## config.mk

```make
export PLATFORM = ihp-sg13g2
export DESIGN_NAME = dmem_req_arbiter
export DESIGN_NICKNAME = d
export VERILOG_FILES = /design/src/rtl/dmem_req_arbiter.sv
export SDC_FILE = /design/constraint.sdc
export NUM_CORES = 1
export LEC_CHECK = 0
export BUFFER_PORTS_ARGS = -buffer_cell sg13g2_buf_1
export CAP_MARGIN = 20
export CORE_MARGIN = 25
export CORE_UTILIZATION = 35
export CTS_CLUSTER_SIZE = 6
export DETAILED_ROUTE_END_ITERATION = 12
export GPL_ROUTABILITY_DRIVEN = 0
export PLACE_DENSITY = 0.75
export SETUP_SLACK_MARGIN = 0.05
export SYNTH_ARGS = -nofsm -noshare
export SYNTH_HDL_FRONTEND = slang
export SYNTH_SLANG_ARGS = --single-unit
export TNS_END_PERCENT = 30
```

## constraint.sdc

```tcl
create_clock -name clock -period 9.4 [get_ports clock]
set_input_delay 2.82 -clock clock [delete_from_list [all_inputs] [get_ports clock]]
set_output_delay 2.82 -clock clock [all_outputs]
set_load 0.02 [all_outputs]
```

## src/rtl/dmem_req_arbiter.sv

```systemverilog
// Round-robin arbiter and sequencer sharing one data-memory port between
// requester A (CPU) and requester B (loader/debug). All outputs are registered.
module dmem_req_arbiter #(
  parameter int ADDR_W    = 32,
  parameter int DATA_W    = 32,
  parameter int MEM_BYTES = 256
) (
  input  logic              clock,
  input  logic              reset,
  input  logic              a_req,
  input  logic              a_we,
  input  logic [1:0]        a_size,
  input  logic [ADDR_W-1:0] a_addr,
  input  logic [DATA_W-1:0] a_wdata,
  output logic              a_ack,
  output logic              a_err,
  output logic [DATA_W-1:0] a_rdata,
  input  logic              b_req,
  input  logic              b_we,
  input  logic [1:0]        b_size,
  input  logic [ADDR_W-1:0] b_addr,
  input  logic [DATA_W-1:0] b_wdata,
  output logic              b_ack,
  output logic              b_err,
  output logic [DATA_W-1:0] b_rdata,
  output logic [ADDR_W-1:0] mem_addr,
  output logic [DATA_W-1:0] mem_wdata,
  output logic [1:0]        mem_tipols,
  output logic              mem_read,
  output logic              mem_write,
  input  logic [DATA_W-1:0] mem_rdata,
  output logic              busy
);

  typedef enum logic [1:0] {IDLE, ISSUE, CAPTURE, RESP} state_t;

  localparam logic [ADDR_W-1:0] LAST_WORD = ADDR_W'(MEM_BYTES - 4);
  localparam logic [ADDR_W-1:0] LAST_BYTE = ADDR_W'(MEM_BYTES - 1);

  state_t state, state_n;
  logic   prio_b, prio_b_n;
  logic   win_b, win_b_n;
  logic   lat_we, lat_we_n;
  logic [1:0] lat_size, lat_size_n;

  logic              a_ack_n, a_err_n, b_ack_n, b_err_n;
  logic [DATA_W-1:0] a_rdata_n, b_rdata_n;
  logic [ADDR_W-1:0] mem_addr_n;
  logic [DATA_W-1:0] mem_wdata_n;
  logic [1:0]        mem_tipols_n;
  logic              mem_read_n, mem_write_n, busy_n;

  logic              sel_b, sel_we, sel_ok;
  logic [1:0]        sel_size;
  logic [ADDR_W-1:0] sel_addr;
  logic [DATA_W-1:0] sel_wdata;
  logic [DATA_W-1:0] cap_data;

  function automatic logic is_legal(input logic we, input logic [1:0] size,
                                    input logic [ADDR_W-1:0] addr);
    logic ok;
    ok = 1'b0;
    if (size == 2'b00)
      ok = (addr[1:0] == 2'b00) && (addr <= LAST_WORD);
    else if (size == 2'b01)
      ok = !we && (addr <= LAST_BYTE);
    return ok;
  endfunction

  // With both requests pending, the side that did not complete last wins.
  always_comb begin
    sel_b     = b_req && (!a_req || prio_b);
    sel_we    = sel_b ? b_we    : a_we;
    sel_size  = sel_b ? b_size  : a_size;
    sel_addr  = sel_b ? b_addr  : a_addr;
    sel_wdata = sel_b ? b_wdata : a_wdata;
    sel_ok    = is_legal(sel_we, sel_size, sel_addr);
  end

  always_comb begin
    if (lat_we)
      cap_data = '0;
    else if (lat_size == 2'b01)
      cap_data = {{(DATA_W-8){1'b0}}, mem_rdata[7:0]};
    else
      cap_data = mem_rdata;
  end

  always_comb begin
    state_n      = state;
    prio_b_n     = prio_b;
    win_b_n      = win_b;
    lat_we_n     = lat_we;
    lat_size_n   = lat_size;
    a_ack_n      = 1'b0;
    a_err_n      = 1'b0;
    a_rdata_n    = '0;
    b_ack_n      = 1'b0;
    b_err_n      = 1'b0;
    b_rdata_n    = '0;
    mem_addr_n   = '0;
    mem_wdata_n  = '0;
    mem_tipols_n = 2'b00;
    mem_read_n   = 1'b0;
    mem_write_n  = 1'b0;
    unique case (state)
      IDLE: begin
        if (a_req || b_req) begin
          win_b_n    = sel_b;
          lat_we_n   = sel_we;
          lat_size_n = sel_size;
          if (sel_ok) begin
            // Command registers load at the grant edge so they are live in ISSUE.
            state_n      = ISSUE;
            mem_addr_n   = sel_addr;
            mem_wdata_n  = sel_wdata;
            mem_tipols_n = sel_size;
            mem_read_n   = !sel_we;
            mem_write_n  = sel_we;
          end else begin
            state_n = RESP;
            a_ack_n = !sel_b;
            a_err_n = !sel_b;
            b_ack_n = sel_b;
            b_err_n = sel_b;
          end
        end
      end
      ISSUE: state_n = CAPTURE;
      CAPTURE: begin
        state_n   = RESP;
        a_ack_n   = !win_b;
        b_ack_n   = win_b;
        a_rdata_n = win_b ? '0 : cap_data;
        b_rdata_n = win_b ? cap_data : '0;
      end
      RESP: begin
        state_n  = IDLE;
        prio_b_n = !win_b;
      end
      default: state_n = IDLE;
    endcase
    busy_n = (state_n != IDLE);
  end

  always_ff @(posedge clock or posedge reset) begin
    if (reset) begin
      state      <= IDLE;
      prio_b     <= 1'b0;
      win_b      <= 1'b0;
      lat_we     <= 1'b0;
      lat_size   <= 2'b00;
      a_ack      <= 1'b0;
      a_err      <= 1'b0;
      a_rdata    <= '0;
      b_ack      <= 1'b0;
      b_err      <= 1'b0;
      b_rdata    <= '0;
      mem_addr   <= '0;
      mem_wdata  <= '0;
      mem_tipols <= 2'b00;
      mem_read   <= 1'b0;
      mem_write  <= 1'b0;
      busy       <= 1'b0;
    end else begin
      state      <= state_n;
      prio_b     <= prio_b_n;
      win_b      <= win_b_n;
      lat_we     <= lat_we_n;
      lat_size   <= lat_size_n;
      a_ack      <= a_ack_n;
      a_err      <= a_err_n;
      a_rdata    <= a_rdata_n;
      b_ack      <= b_ack_n;
      b_err      <= b_err_n;
      b_rdata    <= b_rdata_n;
      mem_addr   <= mem_addr_n;
      mem_wdata  <= mem_wdata_n;
      mem_tipols <= mem_tipols_n;
      mem_read   <= mem_read_n;
      mem_write  <= mem_write_n;
      busy       <= busy_n;
    end
  end

endmodule

```

* After elaboration in Yosys (flattened, before gate mapping) *
Cells that the tools add are included.
W data, S select, Z words.

storage, ports and cells
  bits of input ports = 170
  register bits after elaboration = 144
  word-level logic and storage cells = 76

cells by class
  muxes and demuxes = 38
  eq/ne operators = 5
  reductions and logical operators = 14
  magnitude comparators = 2

operator list
  kind                   number
  $mux W32               14
  $le A32 B8 Y1 const B  2
  $mux W1                15
  $mux W2                6
  $pmux W2 S4            1
  $eq A2 B1 Y1 const B   3
  $logic_not A2 Y1       3
  $eq A2 B2 Y1 const B   2
  $logic_not A1 Y1       4
  $pmux W1 S2            2
  $logic_and A1 B1 Y1    3
  $logic_or A1 B1 Y1     2
  $reduce_and A2 Y1      1
  $reduce_bool A2 Y1     1

* Logic depth before layout (Yosys ltp) *
Gate-level depths: netlist of run 1.

  depth in word-level cells = 12
  depth in mapped cells = 8
  mapped depth without buffers = 5

* Least setup slack after synthesis of run 1 *
No wires, ideal clock.

  kind = input to register
  start = in a_addr[16]
  end = reg mem_addr[3]
  cell stages on the path = 7
  buffers on the path = 2
  arrival time = 3.670 ns
  slack = 5.612 ns
  setup time = 0.118 ns
  path through = nor4_2 and4_1 nand4_1 a21oi_2 buf_8 buf_16 and3_1

between the ends
  word-level cells in the longest chain between the ends = 8

ends and longest elaborated chain
  item                    line  source
  start: declaration      13    input logic [ADDR_W-1:0] a_addr,
  $mux W32 (*)            75    sel_addr = sel_b ? b_addr : a_addr;
  $le A32 B8 Y1           66    ok = !we && (addr <= LAST_BYTE);
  $logic_and A1 B1 Y1     66
  $mux W1                 65    else if (size == 2'b01)
  $mux W1 (*)             63    if (size == 2'b00)
  $mux W32 (*)            112   if (sel_ok) begin
  $mux W32 (*)            108   if (a_req || b_req) begin
  $mux W32 (*)            106   unique case (state)
  via mem_addr_n[3]       48    logic [ADDR_W-1:0] mem_addr_n;
  end signal: assignment  177   mem_addr <= mem_addr_n;
  end: declaration        26    output logic [ADDR_W-1:0] mem_addr,

The timed path passes the listed nets; every way through them passes the cells marked *.
A chain may end at the register's enable or synchronous reset.

* Worst setup path after layout of run 1 *
  start = in a_req
  end = reg mem_wdata[28]

between the ends
  word-level cells in the longest chain between the ends = 11

ends and longest elaborated chain
  item                                               line    source
  start: declaration                                 10      input logic a_req,
  $logic_not A1 Y1                                   72      sel_b = b_req && (!a_req || prio_b);
  $logic_or A1 B1 Y1                                 72
  $logic_and A1 B1 Y1                                72
  $mux W32 or $mux W1 (tied branches)                75, 73
  $le A32 B8 Y1 or $logic_not A1 Y1 (tied branches)  66
  $logic_and A1 B1 Y1                                66
  $mux W1                                            65
  $mux W1                                            63
  $mux W32                                           112
  $mux W32 (*)                                       108
  $mux W32 (*)                                       106
  via mem_wdata_n[28]                                49      logic [DATA_W-1:0] mem_wdata_n;
  end signal: assignment                             178     mem_wdata <= mem_wdata_n;
  end: declaration                                   27      output logic [DATA_W-1:0] mem_wdata,

Marked as above.

==> results of run 1 <==
[cells in the mapped netlist (all sizes together)]
cell type,count,share of area [%]
dfrbpq,119,64
and2,51,5.1
buf,44,5.7
mux2,43,8.6
and3,40,5.6
nor2,24,1.9
nand2,19,1.6
nor4,13,2.4
nand2b,8,0.80
a21oi,7,0.76
inv,5,0.30
nor3,3,0.46
o21ai,3,0.30
a221oi,2,0.32
a22oi,2,0.24
nand4,2,0.24
nor2b,2,0.20
or3,2,0.28
a21o,1,0.14
and4,1,0.16
dlygate4sd2,1,0.16
nand3,1,0.10
or2,1,0.10
tielo,1,0.080
[cell families after synthesis]
kind of cell / Yosys count
mux: 43
simple gates: 167
other cells: 1
flops: 119
compound gates: 15
buf+inv: 50
[through the flow]
stage,cell area (µm²),setup WS (ns),total power [mW]
global placement,11100,4.95,0.967
global route,12600,5.24,1.72
detailed placement,11100,4.92,0.969
floorplan,9220,4.33,0.904
finish,12600,5.30,1.66
CTS,12600,5.29,1.67
[final timing paths]
path,start,to,depth (start not counted)
setup / recovery,a_req,mem_wdata[28],9
hold / removal,prio_b,prio_b,2
setup reg to reg,prio_b,mem_wdata[28],8
hold reg to reg,prio_b,prio_b,2
max in group asynchronous,reset,a_rdata[4],6
min in group asynchronous,reset,mem_addr[2],2
[worst reg2reg max path: cells and delay by family (launching register included)]
family	cells	stage delay [ns]
buffers and inverters	4	0.89
DFF	1	0.18
muxes	1	0.22
and+or+nand+nor	3	0.39
[sequential cells by signal (all words and copies together) (netlist names)]
name        cells
a_ack           1
a_err           1
a_rdata        32
b_ack           1
b_err           1
b_rdata        32
busy            1
lat_size        2
lat_we          1
mem_addr        8
mem_read        1
mem_tipols      1
mem_wdata      32
mem_write       1
prio_b          1
state           2
win_b           1
[power by group through the flow]
stage / logic [mW] / registers [mW] / clock network, mW
finish: 0.189 / 0.775 / 0.699
global route: 0.209 / 0.778 / 0.735
CTS: 0.191 / 0.775 / 0.707
detailed placement: 0.190 / 0.780 / 0
global placement: 0.188 / 0.779 / 0
floorplan: 0.101 / 0.803 / 0
[layer usage]
metal	vias to the layer above	GRT usage (%)
Metal1	2110	-
Metal2	1759	16.7
Metal3	39	12.5
Metal4	0	0
Metal5	-	0
[final cells by class]
cell class	instances	area [µm²]
tie	25	181
clock inverter	9	49.0
fill	1388	12800
sequential	119	5830
inverter	5	27.2
timing repair buffer	328	2380
clock buffer	49	1500
multi-input combinational	225	2660
==> impl_metrics.ini, run 1 <==
[logic_synthesis]
synth-simple-area-share_pct = 19.0
synth_compound_area_share_pct = 1.76
synth.area.mux_share_pct = 8.62
synthesis.area_um2 = 9050
syn_avg_cell_area_um2 = 22.9
synthXorXnorAreaFrac_pct = 0
synth_cell_type_count = 32
synth_comb_area_leader = simple AND/OR/NAND/NOR gates
synth-seq-cells = 119
ys_seq_area_share_pct = 64.4
yosysWarnings = 1
syn_inst = 395

[timing]
fmax_mhz = 244
tightest_slew_ns = 0.231
final_max_slew_viol_count = 0
final.setup_skew_ns = 0.0197
hold_slack_ns = 0.295
hold_viol = 0
rsz0062_at_grt = no
setup_viol = 0
slew_headroom_pct = 90.8
period_minus_slack_ns = 4.10
drv_fanout = 1
post-route-period-util_pct = 43.6
tns_ns = 0

[pwr]
internal-power_mw = 1.34
p_seq_share_pct = 46.6
leakage_nw = 897
sw_frac_of_total_pct = 19.3
pwr-share-clk_pct = 42.0
powerDensity_nw_per_um2 = 132
p_sw_uw = 320
peakVddDrop_mv = 3.05
p_comb_share_pct = 11.3

[routing]
vias_per_cell = 5.14
wirelength_mm = 24.6
topRoutingLayerUsed = Metal4
wire_per_inst_um = 32.3
route.metal3.wl_mm = 12.0
detail-route-antenna-nets = 0
drtPass1Iterations = 4
drc = 0
dr_total_vias = 3908
wl_metal4_um = 244
route.layer.metal2.wl_mm = 12.3
drt-initial-drc-count = 138

[run]
drv_cap = 0

[clocking]
h-tree-depth = 5
post-cts-setup-buffers = 0
cts_root_buf = buf_8
clkSinkCount = 119
cts_tree = done
worstSkewPairLatency_ns = 0.37
cts.reportedPaths.clkPinSlew_ns = 0.02
ctsResizeCount = 0
postCtsHoldBufs = 0
clock_path_buffers = 3
cts_made_buffers = 49

[final_layout]
insertedDiodeCount = 0
drive_above_1_share_pct = 7.89
fin_nets = 923
finalCoreUtilization_pct = 49.6
fin_cells = 760
layout_commonest_cell = buf_1
layout_common_cells = buf_1 (328), dfrbpq_1 (119), and2_1 (51)
syn_to_final_growth_pct = 39.5

[critical_path]
crit_chain = buf_1 -> nand2b_1 -> and2_1 -> buf_1 -> buf_1 -> buf_1 -> buf_1 -> mux2_1 -> and3_1
crit_arrival_ns = 4.35
required_ns = 9.65
cpLargestDelayFamily = buffers and inverters
crit_path_end_kind = flop
slowest_delay_ns = 0.26
crit_type = primary input to flop
crit_buf_inv = 5
reg2reg_setup_slack_ns = 7.62
startpoint_type = primary input
path_max_fanout = 8
critical-path-slowest-cell = buf_1
cp_common_cell = buf_1

[die]
dieHeight_um = 211
die_w_um = 211
die_area_um2 = 44400
core_um2 = 25500
start_util_pct = 35.6
ios = 307
rows = 42
nWellTaps = 0

[placement]
hpwlAfterDp_mm = 20.6
io_buffers = 281
placed_cells = 702

[run_status]
status = finished with violations
violations = fanout limit

[global_routing]
grt_antenna_before_repair = 0
grt_pass1_wl_mm = 34.7
grt_max_degree = 17
globalRouteOverflowTotal = 0
grt_pass1_vias = 4249
grt_usage_pct = 7.20

[worst_hold_path]
hold_path_class = flop to flop
No activity file was read; power rests on OpenSTA's default activity.
==> run 2, diff against run 1 <==
--- a/config.mk
+++ b/config.mk
@@ -5,6 +5,7 @@
 export SDC_FILE = /design/constraint.sdc
 export NUM_CORES = 1
 export LEC_CHECK = 0
+export ABC_AREA = 1
 export BUFFER_PORTS_ARGS = -buffer_cell sg13g2_buf_1
 export CAP_MARGIN = 20
 export CORE_MARGIN = 25
@@ -12,7 +13,7 @@
 export CTS_CLUSTER_SIZE = 6
 export DETAILED_ROUTE_END_ITERATION = 12
 export GPL_ROUTABILITY_DRIVEN = 0
-export PLACE_DENSITY = 0.75
+export PLACE_DENSITY = 0.74
 export SETUP_SLACK_MARGIN = 0.05
 export SYNTH_ARGS = -nofsm -noshare
 export SYNTH_HDL_FRONTEND = slang
==> constraint.sdc (replaced) <==
create_clock -name clock -period 4.2 [get_ports clock]
set_input_delay 1.26 -clock clock [delete_from_list [all_inputs] [get_ports clock]]
set_output_delay 1.26 -clock clock [all_outputs]
set_load 0.02 [all_outputs]
==> run 2 against run 1 <==
  * The run still ends with fanout limit unresolved
  * Utilization increased by 0.82 points
  * Largest power group unchanged
  * Area after synthesis increased by 2.6%
  * Power increased by 140%
  * Synthesized cell count increased by 26%
  * Count of clock-buffer cells in the layout unchanged
  * Clock skew decreased by 0.015 ns
  * Sequential power increased by 130%
  * Final cell count increased by 14%
  * Critical path depth increased by 4
  * Via count increased by 10%
==> impl_metrics.ini, run 2 <==
[critical_path]
crit_arrival_ns = 3.01
required_ns = 4.43
crit_chain = buf_1 -> nand2_1 -> nand2_2 -> buf_1 -> buf_1 -> nand2b_1 -> nand2_1 -> nand2_1 -> nor2b_2 -> o21ai_1 -> buf_2 -> buf_1 -> nor3_2
reg2reg_setup_slack_ns = 2.15
critical-path-slowest-cell = o21ai_1
worstReg2RegEnd = mem_wdata[27]
crit_type = primary input to flop
r2r_cells = 13
cp_common_cell = buf_1
startpoint_type = primary input
timing.rr.start = prio_b
crit_path_end_kind = flop
path_max_fanout = 8
slowest_delay_ns = 0.38

[timing]
setup_viol = 0
post-route-period-util_pct = 66.2
slew_headroom_pct = 81.4
tns_ns = 0
hold_viol = 0
rsz0062_at_grt = no
final.setup_skew_ns = 0.00419
drv_fanout = 1
fmax_mhz = 360
final_max_slew_viol_count = 0
period_minus_slack_ns = 2.78
worst_slack_ns = 1.42
tightest_slew_ns = 0.467

[routing]
wire_per_inst_um = 29.8
vias_per_cell = 4.97
wirelength_mm = 25.8
drc = 0
dr_total_vias = 4303
detail-route-antenna-nets = 0
drtPass1Iterations = 4
drt-initial-drc-count = 200

[placement]
dpl_cell_area_um2 = 11400
dp_slack_ns = 1.02
hpwlAfterDp_mm = 21.6
io_buffers = 281

[final_layout]
syn_to_final_growth_pct = 40.0
insertedDiodeCount = 0
fin_nets = 1028
layout_commonest_cell = buf_1
finalInstanceArea_um2 = 13000
fillCellCount = 1459
reg_top3 = a_rdata: 32 flops, b_rdata: 32 flops, mem_wdata: 32 flops
drive_above_1_share_pct = 10.9
layout_common_cells = buf_1 (342), dfrbpq_1 (119), nor3_1 (66)

[logic_synthesis]
synthDominantCellAreaShare_pct = 62.8
yosys-top-cells-count = dfrbpq_1 (119), nor3_1 (66), buf_1 (52)
synth.most_common_cell = dfrbpq_1
syn_inst = 498
syn_avg_cell_area_um2 = 18.6
synth_top_cell_by_area = dfrbpq_1
synthesis.area_um2 = 9280
ys_seq_area_share_pct = 62.8
yosysWarnings = 1
synth_cell_type_count = 22
synth-seq-cells = 119
ys.flop_type = dfrbpq_1
synth_area_leaders = dfrbpq_1 (63%), nor3_2 (6.9%), nor3_1 (6.5%), buf_1 (4.1%), a21oi_1 (4.0%)

[clocking]
clkSinkCount = 119
cts_made_buffers = 49
post-cts-setup-buffers = 0
clock_path_buffers = 3
postCtsHoldBufs = 0
cts_root_buf = buf_8
cts.reportedPaths.clkPinSlew_ns = 0.02
cts_tree = done
worstSkewPairLatency_ns = 0.36
h-tree-depth = 5
ctsResizeCount = 0

[run_status]
violations = fanout limit
status = finished with violations

[pwr]
sw_frac_of_total_pct = 22.3
p_seq_share_pct = 45.5
leakage_nw = 878
p_comb_share_pct = 14.8
peakVddDrop_mv = 8.45
powerDensity_nw_per_um2 = 303
finalPower_mw = 3.94
p_sw_uw = 880
internal-power_mw = 3.06
pwr-share-clk_pct = 39.8

[die]
ios = 307
start_util_pct = 36.0
core_um2 = 25800
die_area_um2 = 45300
rows = 42
dieHeight_um = 213
nWellTaps = 0
die_w_um = 213

[worst_hold_path]
holdPathStages = 1
min_to = state[0]
hold_start = state[0]
hold_path_class = flop to flop

[global_routing]
grt_usage_pct = 7.41
grt_pass1_vias = 4450
grt_max_degree = 17
grt_pass1_wl_mm = 36.1
grt_antenna_before_repair = 0
globalRouteOverflowTotal = 0

[run]
drv_cap = 0
==> run 2: cell count changes in the layout (fill, tap and decap cells not counted), moves of 37 or more <==
cell / before / now
nor3_1: 1 / 66
and2_1: 51 / 0
mux2_1: 43 / 1
and3_1: 40 / 1
inv_1: 14 / 51
nor3_2: 2 / 39
==> run 2: area by class of cell <==
class / instances / area (µm²) / area share (%)
clock inverters: 9 / 49.0 / 0.377
multi-input cells: 278 / 2710 / 20.8
clock buffers: 49 / 1500 / 11.6
inverters: 42 / 229 / 1.76
flip-flops and latches: 119 / 5830 / 44.9
tie cells: 25 / 181 / 1.40
repair buffers: 343 / 2490 / 19.2
==> run 2: cell families after synthesis <==
kind of cell	after synthesis	synth area share, %
flops	119	62.8
buf+inv	100	7.96
compound gates	49	4.83
mux	1	0.195
other cells	1	0.0782
simple gates	228	24.1
==> run 2: worst max-delay path by stage <==
stage / startpoint / to / slack (ns) / cells past startpoint
finish: a_req / mem_wdata[27] / 1.42 / 13
global route: a_req / mem_wdata[21] / 1.25 / 13
CTS: a_req / mem_wdata[25] / 1.42 / 13
detailed placement: a_req / mem_wdata[25] / 1.02 / 13
global placement: a_req / mem_wdata[30] / 1.10 / 13
floorplan: reset / a_ack / 0.69 / 1
==> run 2: routing by layer <==
| metal | up-vias | global-route usage, % | wire (µm) |
|---|---|---|---|
| Metal2 | 1863 | 17.6 | 13200 |
| Metal5 | - | 0 | 0 |
| Metal1 | 2393 | - | - |
| Metal4 | 0 | 0 | 237 |
| Metal3 | 47 | 12.6 | 12300 |
==> run 2: metrics by stage <==
stage / util (%) / cells / hold WS [ns]
global placement: 44.4 / 807 / 0.272
CTS: 50.4 / 865 / 0.278
detailed placement: 44.4 / 807 / 0.271
global route: 50.4 / 865 / 0.301
floorplan: - / 522 / 0.251
finish: 50.4 / 865 / 0.273
==> run 2: worst max-delay path, delay by kind of cell <==
| family | cells | cell delay (ns) |
|---|---|---|
| AOI/OAI and AO/OA | 1 | 0.38 |
| and+or+nand+nor | 7 | 0.47 |
| buffers and inverters | 5 | 0.88 |
==> run 2: power groups by stage <==
stage / combinational (mW) / sequential, mW / clock (mW)
floorplan: 0.291 / 1.88 / 0
global placement: 0.577 / 1.80 / 0
detailed placement: 0.584 / 1.80 / 0
CTS: 0.589 / 1.79 / 1.59
global route: 0.649 / 1.80 / 1.64
finish: 0.582 / 1.79 / 1.57
==> run 3, diff against run 2 <==
==> constraint.sdc (replaced) <==
create_clock -name clock -period 2.7 [get_ports clock]
set_input_delay 0.81 -clock clock [delete_from_list [all_inputs] [get_ports clock]]
set_output_delay 0.81 -clock clock [all_outputs]
set_load 0.02 [all_outputs]
==> run 3 against run 2 <==
  * The flow still finishes with violations (fanout limit)
  * Clock skew rose by 0.0084 ns
  * Sequential cell count did not move
  * Global-route usage barely moved
  * Non-clock buffer count rose by 3
  * Wire length fell by 0.83%
  * Combinational power rose by 53%
  * Final cell count rose by 0.35%
  * Clock power rose by 55%
  * Critical path depth fell by 2
  * Power rose by 55%
==> impl_metrics.ini, run 3 (synthesis results as in run 2) <==
[run_status]
status = finished with violations
violations = fanout limit

[critical_path]
r2r_cells = 11
crit_path_end_kind = flop
worstReg2RegEnd = mem_wdata[21]
timing.rr.start = prio_b
crit_arrival_ns = 2.18
worstSetupStartpoint = a_req
required_ns = 2.93
startpoint_type = primary input
path_max_fanout = 8
reg2reg_setup_slack_ns = 1.04
crit_type = primary input to flop
crit_end = mem_wdata[21]

[final_layout]
layout_common_cells = buf_1 (339), dfrbpq_1 (119), nor3_1 (66)
fin_cells = 868
syn_to_final_growth_pct = 40.4
reg_top3 = a_rdata: 32 flops, b_rdata: 32 flops, mem_wdata: 32 flops
layout_commonest_cell = buf_1
insertedDiodeCount = 0
drive_above_1_share_pct = 11.6
fin_nets = 1031

[routing]
wire_per_inst_um = 29.4
wl_metal4_um = 218
drtPass1Iterations = 4
wirelength_mm = 25.5
drc = 0
route.metal3.wl_mm = 12.5
drt-initial-drc-count = 172
dr_total_vias = 4276
detail-route-antenna-nets = 0
vias_per_cell = 4.93
route.layer.metal2.wl_mm = 12.9

[clocking]
postCtsHoldBufs = 0
cts_made_buffers = 49
clock_path_buffers = 3
h-tree-depth = 5
cts_tree = done
worstSkewPairLatency_ns = 0.36
ctsResizeCount = 0
cts_root_buf = buf_8
clkSinkCount = 119
cts.reportedPaths.clkPinSlew_ns = 0.02
post-cts-setup-buffers = 0

[timing]
tightest_slew_ns = 0.354
hold_viol = 0
worst_slack_ns = 0.749
drv_fanout = 1
fmax_mhz = 513
tns_ns = 0
setup_viol = 0
period_minus_slack_ns = 1.95
final.setup_skew_ns = 0.0126
final_max_slew_viol_count = 0
post-route-period-util_pct = 72.3
slew_headroom_pct = 85.9
rsz0062_at_grt = no

[global_routing]
grt_max_degree = 17
grt_usage_pct = 7.40
grt_antenna_before_repair = 0
grt_pass1_vias = 4581
globalRouteOverflowTotal = 0
grt_pass1_wl_mm = 36.5

[pwr]
p_seq_share_pct = 45.6
internal-power_mw = 4.76
leakage_nw = 879
powerDensity_nw_per_um2 = 470
pwr-share-clk_pct = 39.8
peakVddDrop_mv = 4.37
sw_frac_of_total_pct = 22.3
p_sw_mw = 1.36
p_comb_share_pct = 14.6

[worst_hold_path]
hold_path_class = flop to flop

[die]
die_area_um2 = 45300
dieHeight_um = 213
rows = 42
nWellTaps = 0
core_um2 = 25800
die_w_um = 213
start_util_pct = 36.0
ios = 307

[placement]
io_buffers = 281
dp_slack_ns = 0.370
placed_cells = 810
hpwlAfterDp_mm = 21.2

[run]
drv_cap = 0
[run 3: layer usage]
metal	share of wire (%)	track usage (%)
Metal5	0	0
Metal2	50	17.4
Metal3	49	12.6
Metal4	0.85	0.0388
[run 3: worst max-delay path: stages]
cell	delay, ns
buf_1	0.06
nand2_1	0.06
nand2_2	0.07
buf_1	0.15
buf_1	0.20
buf_2	0.15
buf_1	0.15
buf_1	0.16
buf_1	0.18
a21oi_1	0.11
nor3_2	0.09
[run 3: power by group through the flow]
stage	Combinational, mW	Clock, mW	Sequential [mW]
after floorplan	0.453	0	2.92
after CTS	0.901	2.46	2.80
final	0.892	2.44	2.79
after global routing	1.00	2.55	2.81
after global placement	0.881	0	2.81
after detailed placement	0.893	0	2.81
[run 3: stage by stage]
step	hold WS, ns	instance area [µm²]	power (mW)	utilization, %
after floorplan	0.251	9460	3.37	-
after global placement	0.266	11500	3.69	44.6
after detailed placement	0.281	11500	3.71	44.6
after CTS	0.293	13000	6.16	50.6
after global routing	0.308	13000	6.36	50.6
final	0.290	13000	6.13	50.6
[run 3: worst min path at each step]
stage	from	endpoint	slack, ns	depth (start not counted)
3_3_place_gp	state[0]	state[0]	0.27	1
2_1_floorplan	state[0]	state[0]	0.25	1
5_1_grt	state[0]	state[0]	0.31	1
3_5_place_dp	prio_b	prio_b	0.28	2
4_1_cts	state[0]	state[0]	0.29	1
6_report	state[0]	state[0]	0.29	1
[run 3: cell type report]
class	count	area (µm²)
Fill cell	1453	12700
Sequential cell	119	5830
Multi-Input combinational cell	278	2710
Timing Repair Buffer	346	2530
Clock buffer	49	1500
Inverter	42	230
Tie cell	25	181
Clock inverter	9	49.0
